==> config.mk <==
export PLATFORM = asap7
export DESIGN_NAME = branch_predict_resolve
export DESIGN_NICKNAME = d
export VERILOG_FILES = /design/src/rtl/branch_predict_resolve_pkg.sv /design/src/rtl/branch_predict_resolve_if.sv /design/src/rtl/branch_predict_resolve_ex.sv /design/src/rtl/branch_predict_resolve_sat_counter.sv /design/src/rtl/branch_predict_resolve.sv
export SDC_FILE = /design/constraint.sdc
export NUM_CORES = 1
export LEC_CHECK = 0
export BUFFER_PORTS_ARGS = -buffer_cell BUFx2_ASAP7_75t_R
export CAP_MARGIN = 25
export CORE_AREA = 1 1 18 18.2
export CORNER = BC
export DETAILED_ROUTE_END_ITERATION = 8
export DIE_AREA = 0 0 19 19.2
export PLACE_DENSITY_LB_ADDON = 0.15
export REMOVE_ABC_BUFFERS = 1
export SYNTH_ARGS = -nofsm -noshare
export SYNTH_HDL_FRONTEND = slang
export SYNTH_HIERARCHICAL = 1
export SYNTH_MINIMUM_KEEP_SIZE = 0
export SYNTH_SLANG_ARGS = --single-unit
==> constraint.sdc <==
# times in ps, capacitances in fF
create_clock -name clk -period 1115 [get_ports clk]
set_input_delay 55.75 -clock clk [delete_from_list [all_inputs] [get_ports clk]]
set_output_delay 55.75 -clock clk [all_outputs]
set_load 2 [all_outputs]
==> src/rtl/branch_predict_resolve_pkg.sv <==
// Shared CPU control encodings used by branch resolution and the branch history table.
package branch_predict_resolve_pkg;

   typedef enum logic [2:0] {
      BR_NONE = 3'b000,
      BR_JAL  = 3'b001,
      BR_JALR = 3'b010,
      BR_RSVD = 3'b011,
      BR_BEQ  = 3'b100,
      BR_BNE  = 3'b101,
      BR_BLT  = 3'b110,
      BR_BGE  = 3'b111
   } br_op_e;

   localparam int COUNT_W = 32;

   // Weakly-not-taken: one step below the taken threshold.
   function automatic int cnt_init(input int cnt_w);
      return (1 << (cnt_w - 1)) - 1;
   endfunction

endpackage

==> src/rtl/branch_predict_resolve_if.sv <==
// EX-stage branch bundle: operands in from the pipeline, resolution results out.
interface branch_predict_resolve_if;
   logic       ex_valid;
   logic [2:0] ex_branch;
   logic       ex_zero;
   logic       ex_less;
   logic       ex_pred_taken;
   logic       redirect;
   logic       actual_taken;
   logic       pc_a_src;
   logic       pc_b_src;

   modport master (
      output ex_valid, ex_branch, ex_zero, ex_less, ex_pred_taken,
      input  redirect, actual_taken, pc_a_src, pc_b_src
   );

   modport slave (
      input  ex_valid, ex_branch, ex_zero, ex_less, ex_pred_taken,
      output redirect, actual_taken, pc_a_src, pc_b_src
   );
endinterface

==> src/rtl/branch_predict_resolve_ex.sv <==
// Combinational branch resolution: direction, redirect and redirect-adder source selects.
module branch_predict_resolve_ex
   import branch_predict_resolve_pkg::*;
(
   branch_predict_resolve_if.slave ex_if,
   output logic                    o_is_cond,
   output logic                    o_mispredict
);
   br_op_e w_op;
   logic   w_actual;
   logic   w_redirect;
   logic   w_is_cond;
   logic   w_is_jalr;

   assign w_op = br_op_e'(ex_if.ex_branch);

   always_comb begin
      w_actual   = 1'b0;
      w_redirect = 1'b0;
      w_is_cond  = 1'b0;
      w_is_jalr  = 1'b0;
      if (ex_if.ex_valid) begin
         case (w_op)
            BR_JAL: begin
               w_actual   = 1'b1;
               w_redirect = !ex_if.ex_pred_taken;
            end
            BR_JALR: begin
               w_actual   = 1'b1;
               w_redirect = 1'b1;
               w_is_jalr  = 1'b1;
            end
            BR_BEQ: begin
               w_is_cond = 1'b1;
               w_actual  = ex_if.ex_zero;
            end
            BR_BNE: begin
               w_is_cond = 1'b1;
               w_actual  = !ex_if.ex_zero;
            end
            BR_BLT: begin
               w_is_cond = 1'b1;
               w_actual  = ex_if.ex_less;
            end
            BR_BGE: begin
               w_is_cond = 1'b1;
               w_actual  = !ex_if.ex_less;
            end
            default: begin
               w_actual = 1'b0;
            end
         endcase
         if (w_is_cond) begin
            w_redirect = (w_actual != ex_if.ex_pred_taken);
         end
      end
   end

   // A not-taken redirect falls back to pc+4, so both selects stay low.
   assign ex_if.redirect     = w_redirect;
   assign ex_if.actual_taken = w_actual;
   assign ex_if.pc_a_src     = w_redirect & w_actual;
   assign ex_if.pc_b_src     = w_redirect & w_actual & w_is_jalr;
   assign o_is_cond          = w_is_cond;
   assign o_mispredict       = w_is_cond & w_redirect;
endmodule

==> src/rtl/branch_predict_resolve_sat_counter.sv <==
// One BHT entry: saturating up/down counter, reset to weakly-not-taken.
module sat_counter
   import branch_predict_resolve_pkg::*;
#(
   parameter int CNT_W = 2
) (
   input  logic             clk,
   input  logic             rstn,
   input  logic             en,
   input  logic             inc,
   output logic [CNT_W-1:0] cnt
);
   localparam logic [CNT_W-1:0] INIT = CNT_W'(cnt_init(CNT_W));
   localparam logic [CNT_W-1:0] MAX  = '1;

   logic [CNT_W-1:0] r_cnt;

   always_ff @(posedge clk or negedge rstn) begin
      if (!rstn) begin
         r_cnt <= INIT;
      end else if (en) begin
         if (inc && r_cnt != MAX) begin
            r_cnt <= r_cnt + CNT_W'(1);
         end else if (!inc && r_cnt != '0) begin
            r_cnt <= r_cnt - CNT_W'(1);
         end
      end
   end

   assign cnt = r_cnt;
endmodule

==> src/rtl/branch_predict_resolve.sv <==
// Bimodal branch predictor with EX-stage resolution and resolved/mispredict counters.
module branch_predict_resolve
   import branch_predict_resolve_pkg::*;
#(
   parameter int XLEN    = 32,
   parameter int ENTRIES = 64,
   parameter int CNT_W   = 2
) (
   input  logic               clk,
   input  logic               rstn,
   input  logic [XLEN-1:0]    if_pc,
   output logic               if_pred_taken,
   input  logic               ex_valid,
   input  logic               ex_stall,
   input  logic [XLEN-1:0]    ex_pc,
   input  logic [2:0]         ex_branch,
   input  logic               ex_zero,
   input  logic               ex_less,
   input  logic               ex_pred_taken,
   output logic               pc_a_src,
   output logic               pc_b_src,
   output logic               redirect,
   output logic               actual_taken,
   output logic [COUNT_W-1:0] br_count,
   output logic [COUNT_W-1:0] miss_count
);
   localparam int IDX_W = $clog2(ENTRIES);

   logic [IDX_W-1:0]   w_if_idx;
   logic [IDX_W-1:0]   w_ex_idx;
   logic [CNT_W-1:0]   w_cnt [ENTRIES];
   logic               w_is_cond;
   logic               w_mispredict;
   logic               w_update;
   logic [COUNT_W-1:0] r_br_count;
   logic [COUNT_W-1:0] r_miss_count;
   logic               w_unused;

   assign w_if_idx = if_pc[IDX_W+1:2];
   assign w_ex_idx = ex_pc[IDX_W+1:2];
   assign w_unused = &{1'b0, if_pc[XLEN-1:IDX_W+2], if_pc[1:0],
                       ex_pc[XLEN-1:IDX_W+2], ex_pc[1:0]};

   branch_predict_resolve_if u_ex_if ();

   assign u_ex_if.ex_valid      = ex_valid;
   assign u_ex_if.ex_branch     = ex_branch;
   assign u_ex_if.ex_zero       = ex_zero;
   assign u_ex_if.ex_less       = ex_less;
   assign u_ex_if.ex_pred_taken = ex_pred_taken;

   branch_predict_resolve_ex u_ex (
      .ex_if        (u_ex_if),
      .o_is_cond    (w_is_cond),
      .o_mispredict (w_mispredict)
   );

   assign redirect     = u_ex_if.redirect;
   assign actual_taken = u_ex_if.actual_taken;
   assign pc_a_src     = u_ex_if.pc_a_src;
   assign pc_b_src     = u_ex_if.pc_b_src;

   // Only conditional branches train the table; jumps are always taken.
   assign w_update = w_is_cond & ~ex_stall;

   generate
      for (genvar gi = 0; gi < ENTRIES; gi++) begin : g_bht
         sat_counter #(.CNT_W(CNT_W)) u_cnt (
            .clk  (clk),
            .rstn (rstn),
            .en   (w_update && (w_ex_idx == IDX_W'(gi))),
            .inc  (actual_taken),
            .cnt  (w_cnt[gi])
         );
      end
   endgenerate

   assign if_pred_taken = rstn & w_cnt[w_if_idx][CNT_W-1];

   always_ff @(posedge clk or negedge rstn) begin
      if (!rstn) begin
         r_br_count   <= '0;
         r_miss_count <= '0;
      end else if (w_update) begin
         if (r_br_count != '1) begin
            r_br_count <= r_br_count + COUNT_W'(1);
         end
         if (w_mispredict && r_miss_count != '1) begin
            r_miss_count <= r_miss_count + COUNT_W'(1);
         end
      end
   end

   assign br_count   = r_br_count;
   assign miss_count = r_miss_count;
endmodule
-- Word-level counts from Yosys, hierarchy flattened
Cells that the tools add are included.
- equal/unequal tests: 136
- mux-type cells: 142
- shift operators: 0
- magnitude comparators: 1
- $add $sub $neg: 130
- bitwise logic cells: 7
- reduce and logical (&&, ||, !) cells: 394
- multipliers: 0
- div/mod/pow operators: 0
- operator list (operator ; count):
    $mux 2 ; 130
    $reduce_bool 2->1 ; 128
    $logic_and 1x1->1 ; 193
    $eq 6x6->1 const B ; 32
    $reduce_and 2->1 ; 66
    $add 2x1->2 const B ; 64
    $ne 2x2->1 const B ; 64
    $sub 2x1->2 const B ; 64
    $eq 6x5->1 const B ; 16
    $add 32x1->32 const B ; 2
    $ne 32x32->1 const B ; 2
    $eq 6x4->1 const B ; 8
    $eq 6x3->1 const B ; 4
    $bmux 2 s6 ; 1
    $eq 3x3->1 const B ; 4
    $eq 6x2->1 const B ; 2
    $mux 1 ; 9
    $ge 7x7->1 const B ; 1
    $not 6->7 ; 1
    $eq 6x1->1 const B ; 1
    $logic_not 6->1 ; 1
    $and 1x1->1 ; 5
    $pmux 1 s5 ; 1
    $logic_not 1->1 ; 4
    other kinds (7) ; 7
- memory bits (writable): 0
- word-level logic and storage cells: 876
- flip-flop bits (word level): 192
- memories: 0
- memory bits (read-only): 0
- latch bits: 0
- output and inout port bits: 69
- bits of input ports: 74

-- Longest topological paths before layout
Gate-level depths: netlist of run 1.
- word-level depth: 10
- mapped depth: 10
- gate-level depth less buffers: 10

-- Hierarchy
The synthesis of run 1 kept the hierarchy.
- by module, submodules not included (module ; cells each ; times used ; area each (µm²)):
    sat_counter ; 13 ; 64 ; 1.750
    branch_predict_resolve ; 541 ; 1 ; 67.855
    branch_predict_resolve_ex ; 34 ; 1 ; 3.791

-- Worst setup path before layout of run 1
Ideal clock, no wire load.
- kind: in2reg
- start point: input port ex_branch[1]
- end point: register g_bht[0].u_cnt.r_cnt[1]
- path slack: 453.6 ps
- stages on the path: 8
- arrival time: 646.7 ps
- path buffers: 1
- cell sequence: BUFx6f AO21x1 OA31x2 XNOR2x1 NAND2x2 INVx1 OA21x2 AO21x1
- word-level cells in the longest chain between the ends: 9
- elaborated cells between the ends (all ways): 22
- those cells by class: 6 x eq/ne; 7 x mux; 1 x bitwise; 8 x reduce/logical
- RTL lines (what ; line ; RTL):
    start: declaration ; branch_predict_resolve.sv:16 ; input logic [2:0] ex_branch,
    $eq 3x1->1 / $eq 3x2->1 (equally long branches) ; branch_predict_resolve_ex.sv:23 ; case (w_op)
    $reduce_or 2->1 (no line) ; -- ;
    $pmux 1 s5 * ; branch_predict_resolve_ex.sv:23 ;
    $mux 1 * (2 in series) ; branch_predict_resolve_ex.sv:22 ; if (ex_if.ex_valid) begin
    net actual_taken ; branch_predict_resolve.sv:23 ; output logic actual_taken,
    $logic_not 1->1 ; branch_predict_resolve_sat_counter.sv:24 ; end else if (!inc && r_cnt != '0) begin
    $logic_and 1x1->1 ; branch_predict_resolve_sat_counter.sv:24 ;
    $reduce_bool 2->1 (no line) ; -- ;
    $reduce_and 2->1 (no line) ; -- ;
    end signal: assignment ; branch_predict_resolve_sat_counter.sv:23 ; r_cnt <= r_cnt + CNT_W'(1);
    end signal: assignment ; branch_predict_resolve_sat_counter.sv:25 ; r_cnt <= r_cnt - CNT_W'(1);
    end: declaration ; branch_predict_resolve_sat_counter.sv:16 ; logic [CNT_W-1:0] r_cnt;
The timed path passes the listed nets; every way through them passes the cells marked *. The select of a mux whose other input is x is not followed.
A chain may end at the register's enable or synchronous reset.

-- Worst setup path after layout of run 1
- start point: input port if_pc[2]
- end point: output port if_pred_taken
- word-level cells in the longest chain between the ends: 5
- RTL lines (what ; line ; RTL):
    start: declaration ; branch_predict_resolve.sv:11 ; input logic [XLEN-1:0] if_pc,
    $not 6->7 (implied by the code) ; branch_predict_resolve.sv:78 ; assign if_pred_taken = rstn & w_cnt[w_if_idx][CNT_W-1];
    $bmux 2 s6 ; branch_predict_resolve.sv:78 ;
    $mux 2 (implied by the code) (2 in series) ; branch_predict_resolve.sv:78 ;
    $and 1x1->1 ; branch_predict_resolve.sv:78 ;
    end: declaration ; branch_predict_resolve.sv:12 ; output logic if_pred_taken,
No other way between the ends. The select of a mux whose other input is x is not followed.

==> results.md, run 1 <==
- Latest clock arrival within the worst-skew pair: 65 ps
- Global route overflow: 0
- Fin worst setup slack: 743 ps
- Main area contributors after synthesis: DFFASRHQNx1, AO21x1, AO221x2, INVx1, AND2x4
- Final setup TNS: 0 ps
- N_diodes: 0
- Vias: 12800
- Port Buffers: 90
- CTS Buffer Depth: 2
- WL final: 3.26 mm
- Arrival @ worst endpoint: 316 ps
- Starting Density: 0.637
- Main synth FF type: DFFASRHQNx1
- Synth cell count leaders: INVx1, AO21x1, DFFASRHQNx1
- First-pass GRT wire length: 5.32 mm
- Fin util: 0.705
- Setup Skew: 5.25 ps
- Yosys top cell area share: 0.396
- Final critical-path required period: 372 ps
- Period utilisation layout: 0.333
- Final Wtd Congestion: 0.574
- Most frequent cell after synthesis: INVx1
- Slew Limit Fails: 0
- CP max FO: 25
- DRC violations left: 0
- Wire per inst: 1.85 microns
- Pre-Repair DR Iteration Count: 4
- Worst slew pin tran: 215 ps
- All-Layer GR Usage: 0.110
- Area leader, netlist: DFFASRHQNx1
- Mapped Avg Cell Area: 0.131 sq um
- Worst min path class: in2async
- PostCTS Resize Cnt: 0
- CTS Sinks: 192
- Total CTS buffers: 17
- Mapped Area: 184 sq um
- Peak supply drop: 1.72 mV
- H-tree levels: 4
- Power Dens Cells: 2410 nW/um^2
- Vias per std cell: 7.24
- Layout cell share with drive strength beyond 1: 0.352
- Num rows: 63
- Width of the die: 19 microns
- Core Box Area: 288 sq um
- Normalized max-slew margin: 0.329
- Dpl ws: 743 ps
- Area delta synth->final: 10.8%
- CTS Hold Bufs: 1
- Final #Nets: 1698
- Hold Fails Final Rpt: 0
- Post-synthesis sequential area ratio: 0.396
- RSZ-0062 raised after global routing: false
- Largest net degree at the start of global routing: 111
- Setup crit end kind: primary output
- Die height: 19.2 microns
- Final ANT Viol Nets: 0
- Maximum clock rate: 2.69 GHz
- Initial drt markers: 452
- Yosys warnings: 97
- Cells after Synth: 1407
- Required @ worst endpoint: 1059 ps
- Setup CP Type: in2out
- Hpwl dp: 2.28 mm
- Vias in the first global route: 11700
- Fin area: 203 sq um
- Top Ports: 143
- Filler instances: 1581
- Post-CTS Setup Bufs: 0
- Synth async-reset ratio: 1.00
- Register bit count reported by yosys: 192
- Final Setup Violations: 0
- Startpoint Class: input pin
- Clk slew on worst S/H paths: 15 ps
- CTS tree: built
- Unique masters post-synth: 41
- LEAKAGE: 125 nW
- DP Area: 198 sq um
- Die Area: 365 sq um
- Status: finished, final reports clean
- Max-cap violations: 0
- CTS root buf: BUFx4
cells by family after synthesis:
| family | synth area share |
|---|---|
| DFF | 0.396 |
| and+or+nand+nor | 0.214 |
| other | 0.0155 |
| xor gates and xnor gates | 0.0364 |
| buffers and inverters | 0.103 |
| AOI/OAI and AO/OA | 0.235 |
registers in the layout, indices dropped and copies added (netlist names):
name and count:
br_count 32, miss_count 32, g_bht.u_cnt/cnt 128
metal layers:
layer | GRT usage | share of wire | wire length, microns
M5 | 0.0230 | 0.022 | 73
M2 | 0.252 | 0.37 | 1220
M7 | 0 | 0 | 0
M4 | 0.0236 | 0.087 | 283
M6 | 0 | 0 | 0
M3 | 0.236 | 0.52 | 1690
worst paths after layout:
| path | depth (start not counted) | endpoint | slack, ps | from |
|---|---|---|---|---|
| max | 8 | if_pred_taken | 743 | if_pc[2] |
| min | 2 | g_bht[49].u_cnt/cnt[1] | 11 | rstn |
| max reg2reg | 6 | br_count[4] | 822 | br_count[13] |
| min reg2reg | 1 | br_count[31] | 40 | br_count[31] |
| max in group asynchronous | 3 | g_bht[37].u_cnt/cnt[0] | 940 | rstn |
| min in group clk | 1 | br_count[31] | 40 | br_count[31] |
placed cells by master, fill, tap and decap left out, types with 26 or more instances in the layout:
cell type,netlist,final
INVx5,64,71
BUFx2,20,90
TIEHIx1,65,192
AO21x1,213,213
DFFASRHQNx1,192,192
OA21x2,73,73
NAND2x1,26,26
XNOR2x2,32,32
AND2x2,95,95
OR3x1,29,29
INVx1,229,228
AND3x1,83,83
AO221x2,64,64
AND2x4,64,64
critical path, stage by stage:
cell,delay (ps)
BUFx2,34
INVx1,68
OA211x2,57
OA33x2,31
AO21x1,17
AOI21x1,10
OA31x2,20
BUFx2,15
stage by stage:
stage          std cells  hold WS (ps)  power, W
2_1_floorplan       1509          30.0  0.000254
3_3_place_gp        1729          39.5  0.000281
3_5_place_dp        1729          39.3  0.000282
4_1_cts             1762          8.90  0.000492
5_1_grt             1763          10.6  0.000505
6_report            1763          11.0  0.000490
power by group:
group          leakage, nW  switching [W]   total, W  internal [W]
sequential            20.0      0.0000152   0.000190      0.000175
clock                 4.64       0.000105   0.000211      0.000106
combinational          100      0.0000522  0.0000889     0.0000366
final cells by class:
class | instances | area [sq um] | area share
multi-input cells | 830 | 89.1 | 0.438
flip-flops and latches | 192 | 72.8 | 0.358
inverters | 295 | 16.7 | 0.0822
tie cells | 192 | 8.40 | 0.0413
repair buffers | 96 | 7.39 | 0.0363
clock buffers | 20 | 3.95 | 0.0194
well taps | 126 | 3.67 | 0.0181
clock inverters | 12 | 1.37 | 0.00674
Power figures use the tool's default switching activity.
==> inputs of run 2 (changes only) <==
--- a/config.mk
+++ b/config.mk
@@ -7,10 +7,10 @@
 export LEC_CHECK = 0
 export BUFFER_PORTS_ARGS = -buffer_cell BUFx2_ASAP7_75t_R
 export CAP_MARGIN = 25
-export CORE_AREA = 1 1 18 18.2
+export CORE_AREA = 1 1 18.6 18.8
 export CORNER = BC
 export DETAILED_ROUTE_END_ITERATION = 8
-export DIE_AREA = 0 0 19 19.2
+export DIE_AREA = 0 0 19.6 19.8
 export PLACE_DENSITY_LB_ADDON = 0.15
 export REMOVE_ABC_BUFFERS = 1
 export SYNTH_ARGS = -nofsm -noshare
==> constraint.sdc (replaced) <==
# times in ps, capacitances in fF
create_clock -name clk -period 350 [get_ports clk]
set_input_delay 17.5 -clock clk [delete_from_list [all_inputs] [get_ports clk]]
set_output_delay 17.5 -clock clk [all_outputs]
set_load 2 [all_outputs]
==> run 2 against run 1 <==
Against the previous run: setup slack worse by 680 ps; cell area up 0.44%; first-iteration DRC count down 20%; utilization down 4.2 points; worst hold slack worse by 5.7 ps; routed wire length up 1.2%; sequential cell count unchanged; clock skew up 0.45 ps; largest cell class unchanged; largest power group unchanged; highest routed layer unchanged.
==> results.md, run 2 (synthesized netlist as in run 1, its figures left out) <==
- H-tree levels: 4
- Largest net degree at the start of global routing: 63
- Final setup TNS: 0 ps
- Arrival @ worst endpoint: 340 ps
- Commonest non-fill, non-tap cell in the layout: INVx1
- Filler instances: 1691
- DRC violations left: 0
- Num rows: 65
- WL final: 3.30 mm
- Port Buffers: 90
- Layout cell share with drive strength beyond 1: 0.357
- Reg2Reg Launch Point: br_count[13]
- Setup CP Type: reg2reg
- Final Wtd Congestion: 0.572
- Dpl ws: 64.9 ps
- Wire per inst: 1.86 microns
- Required @ worst endpoint: 399 ps
- CTS tree: built
- Global route overflow: 0
- Latest clock arrival within the worst-skew pair: 66 ps
- Worst R2R End: br_count[4]
- Max incr delay on CP: 56 ps
- Starting Density: 0.596
- Worst slew pin tran: 133 ps
- N_diodes: 0
- Most frequent cells in the layout: INVx1, AO21x1, DFFASRHQNx1, TIEHIx1, AND2x2
- Power Dens Cells: 7580 nW/um^2
- Vias: 13000
- Setup crit end kind: flop
- WP buf/inv: 0
- Die height: 19.8 microns
- Final #Nets: 1712
- Slowest stage cell on the critical path: OR5x1
- Width of the die: 19.6 microns
- Period utilisation layout: 0.831
- Critical Path, Cell by Cell: OR4x1 -> OR5x1 -> NOR3x1 -> AO21x1 -> NOR3x1 -> XNOR2x2
- PostCTS Resize Cnt: 0
- R2R Setup Slk: 59 ps
- Hpwl dp: 2.35 mm
- Top Ports: 143
- Startpoint Class: flop
- Fin util: 0.663
- All-Layer GR Usage: 0.105
- CP startpoint: br_count[13]
- Slew Limit Fails: 0
- Initial drt markers: 362
- Worst min path class: in2async
- Clk slew on worst S/H paths: 14 ps
- Normalized max-slew margin: 0.584
- CP max FO: 12
- Pre-Repair DR Iteration Count: 4
- First-pass GRT wire length: 5.33 mm
- CTS root buf: BUFx4
- Delay-heaviest family, CP: simple AND/OR/NAND/NOR gates
- Vias in the first global route: 11600
- Final critical-path required period: 291 ps
- CTS Sinks: 192
- Fin worst setup slack: 59.3 ps
- CTS Buffer Depth: 2
- Critical path capture point: br_count[4]
- Max-cap violations: 0
- Max reg flops: 128
- Peak supply drop: 4.29 mV
- Total CTS buffers: 17
- R2R depth: 6
- Status: finished, final reports clean
- Vias per std cell: 7.29
- Final std cells w/o fill: 1780
- Tot Pwr: 0.00155 W
- Levels on crit path: 6
- Maximum clock rate: 3.44 GHz
- Setup Skew: 5.70 ps
- Hold Fails Final Rpt: 0
- LEAKAGE: 126 nW
- RSZ-0062 raised after global routing: false
- Die Area: 388 sq um
- Area delta synth->final: 11.3%
- Placed Cells: 1745
- Final ANT Viol Nets: 0
- Cell mode on critical path: NOR3x1
- Final Setup Violations: 0
- Core Box Area: 308 sq um
## run 2: where the power goes
group          internal [W]  total [W]  switching [W]
Sequential         0.000558   0.000606      0.0000480
Combinational      0.000121   0.000288       0.000167
Clock              0.000331   0.000654       0.000323
## run 2: final cells by class
cell class                      count  area, sq um  area share
Tap cell                          130         3.79      0.0186
Timing Repair Buffer              110         8.63      0.0422
Clock inverter                     11        0.962     0.00471
Tie cell                          192         8.40      0.0411
Inverter                          295         16.7      0.0819
Sequential cell                   192         72.8       0.356
Clock buffer                       20         3.91      0.0191
Multi-Input combinational cell    830         89.1       0.436
## run 2: how the worst min path moves through the flow
stage	end	slack [ps]	depth (start not counted)
2_1_floorplan	g_bht[0].u_cnt/cnt[0]	-8	0
3_3_place_gp	br_count[31]	40	1
3_5_place_dp	br_count[31]	40	1
4_1_cts	g_bht[0].u_cnt/cnt[0]	2	4
5_1_grt	g_bht[0].u_cnt/cnt[0]	4	4
6_report	g_bht[0].u_cnt/cnt[0]	5	4
## run 2: repair_timing
item	in CTS	in global routing
hold buffers	4	0
endpoints found under the hold margin	45	0
setup buffers	0	0
setup endpoints to repair	0	0
## run 2: worst min-delay path, delay by kind of cell
family                 cells  cell delay, ps
buffers and inverters      4              62
## run 2: layer usage
layer / part of all wire / global-route usage / vias to the layer above / routed length, microns
M7: 0 / 0 / - / 0
M6: 0 / 0 / 0 / 0
M5: 0.020 / 0.0211 / 0 / 67
M4: 0.090 / 0.0223 / 81 / 298
M3: 0.51 / 0.217 / 728 / 1680
M2: 0.38 / 0.251 / 7238 / 1250
M1: - / - / 4924 / -
## run 2: metrics by stage
stage          hold slack [ps]  area [sq um]
2_1_floorplan            -8.29           187
3_3_place_gp              39.5           199
3_5_place_dp              39.6           199
4_1_cts                   2.47           204
5_1_grt                   3.65           204
6_report                  5.27           204
==> inputs of run 3 (changes only) <==
==> constraint.sdc (replaced) <==
# times in ps, capacitances in fF
create_clock -name clk -period 270 [get_ports clk]
set_input_delay 13.5 -clock clk [delete_from_list [all_inputs] [get_ports clk]]
set_output_delay 13.5 -clock clk [all_outputs]
set_load 2 [all_outputs]
==> run 3 against run 2 <==
Against the previous run: clock power grew 33%; maximum frequency is 11% higher; cell area up 1.6%; largest power group unchanged.
==> results.md, run 3 (synthesized netlist as in run 1, its figures left out) <==
- Cell mode on critical path: OR4x1
- Final #Nets: 1743
- Latest clock arrival within the worst-skew pair: 66 ps
- Final critical-path required period: 261 ps
- Peak supply drop: 5.59 mV
- Internal power: 0.00133 W
- Layout cell share with drive strength beyond 1: 0.373
- M2 Usage GRT: 0.244
- CTS root buf: BUFx4
- Worst R2R End: miss_count[9]
- Comb power frac: 0.196
- Die Area: 388 sq um
- Multi-input logic area: 89.1 sq um
- R2R depth: 7
- Hold Fails Final Rpt: 0
- Delay-heaviest family, CP: simple AND/OR/NAND/NOR gates
- H-tree levels: 4
- Commonest non-fill, non-tap cell in the layout: INVx1
- Maximum clock rate: 3.82 GHz
- Core Box Area: 308 sq um
- CP max FO: 11
- Setup Skew: 5.57 ps
- Max incr delay on CP: 52 ps
- Starting Density: 0.596
- P_sw: 0.000718 W
- Max-cap violations: 0
- All-Layer GR Usage: 0.107
- Final Wtd Congestion: 0.570
- Status: finished, final reports clean
- Largest net degree at the start of global routing: 53
- Period utilisation layout: 0.968
- Fin util: 0.674
- Hpwl dp: 2.47 mm
- Wire per inst: 1.87 microns
- Seq pwr share: 0.379
- Final ANT Viol Nets: 0
- DRC violations left: 0
- Max reg flops: 128
- Die height: 19.8 microns
- Num rows: 65
- Vias per std cell: 7.18
- Startpoint Class: flop
- Slew Limit Fails: 0
- Min Hold Slack: 3.72 ps
- Grt peak-use layer: M2
- Vias: 13000
- Setup CP Type: reg2reg
- CTS Sinks: 192
- LEAKAGE: 129 nW
- CTS tree: built
- Required @ worst endpoint: 320 ps
- Final Setup Violations: 0
- Hold Crit Start: ex_pc[5]
- Switch share: 0.351
- Power Dens Cells: 9860 nW/um^2
- Vias in the first global route: 11900
- M3 usage: 0.228
- Hold path cells: 4
- Worst slew pin tran: 150 ps
- CTS Buffer Depth: 2
- Clk slew on worst S/H paths: 18 ps
- Pre-Repair DR Iteration Count: 4
- Global route overflow: 0
- Filler instances: 1667
- Top Ports: 143
- Width of the die: 19.6 microns
- Hold Crit Endpoint: g_bht[44].u_cnt/cnt[1]
- WP buf/inv: 1
- Slowest stage cell on the critical path: DFFASRHQNx1
- Setup crit end kind: flop
- Most frequent cells in the layout: INVx1, AO21x1, DFFASRHQNx1, TIEHIx1
- Initial drt markers: 448
- Grt M4 use: 0.0227
- Reg2Reg Launch Point: miss_count[0]
- Area delta synth->final: 13.0%
- R2R Setup Slk: 9 ps
- Worst min path class: in2reg
- First-pass GRT wire length: 5.43 mm
- Port Buffers: 90
- Total CTS buffers: 17
- Critical Path, Cell by Cell: OR3x2 -> OR4x1 -> OR4x1 -> NAND2x1 -> BUFx3 -> OR3x1 -> XNOR2x2
- FF/Latch Area: 72.8 sq um
- Part of the power in the clock network: 0.425
- Arrival @ worst endpoint: 312 ps
- Normalized max-slew margin: 0.531
- N_diodes: 0
- WL final: 3.38 mm
-- run 3: cell count changes in the layout (fill, tap and decap cells not counted), sizes merged --
| cell | previous run | this run |
|---|---|---|
| CKINVDC | 0 | 1 |
| BUF | 130 | 161 |
-- run 3: stage by stage --
step           instances  setup WS, ps  power (W)  TNS (ps)  area (sq um)
2_1_floorplan       1509          -338    0.00105    -43130           187
3_3_place_gp        1774          17.8    0.00119         0           202
3_5_place_dp        1774          15.7    0.00119         0           202
4_1_cts             1811          4.09    0.00206         0           207
5_1_grt             1812     -0.000944    0.00211         0           208
6_report            1812          8.54    0.00205         0           208
-- run 3: worst max-delay path by stage --
stage / cells after the start / slack [ps] / end / from
finish: 7 / 9 / miss_count[9] / miss_count[0]
global route: 8 / -0.0009 / if_pred_taken / g_bht[26].u_cnt/cnt[1]
CTS: 8 / 4 / if_pred_taken / g_bht[10].u_cnt/cnt[1]
detailed placement: 6 / 16 / br_count[4] / br_count[14]
global placement: 6 / 18 / br_count[4] / br_count[14]
floorplan: 7 / -338 / g_bht[0].u_cnt/cnt[1] / ex_branch[2]
-- run 3: tightest hold or removal path, cell delays in order --
cell    delay (ps)
BUFx2           20
AND4x1          20
AO21x1          15
AO21x1          13
-- run 3: timing repair --
| item | 4_1_cts | 5_1_grt |
|---|---|---|
| endpoints found under the hold margin | 63 | 0 |
| setup endpoints to repair | 0 | 1 |
| resized for setup | 0 | 6 |
| setup buffers | 0 | 1 |
| hold buffers | 5 | 0 |
-- run 3: cell type report --
cell class | count | share of cell area
Clock buffer | 20 | 0.0188
Clock inverter | 12 | 0.00660
Inverter | 295 | 0.0810
Multi-Input combinational cell | 830 | 0.429
Sequential cell | 192 | 0.351
Tap cell | 130 | 0.0183
Tie cell | 192 | 0.0405
Timing Repair Buffer | 141 | 0.0549
-- run 3: metal layers --
layer,part of all wire,wire (microns)
M7,0,0
M6,0,0
M5,0.026,87
M4,0.091,309
M3,0.52,1750
M2,0.36,1230
-- run 3: power groups by stage --
stage / Sequential, W / Clock, W / Combinational, W
global route: 0.000780 / 0.000911 / 0.000421
finish: 0.000776 / 0.000870 / 0.000401
floorplan: 0.000796 / 0 / 0.000251
global placement: 0.000793 / 0 / 0.000396
detailed placement: 0.000793 / 0 / 0.000401
CTS: 0.000777 / 0.000880 / 0.000402
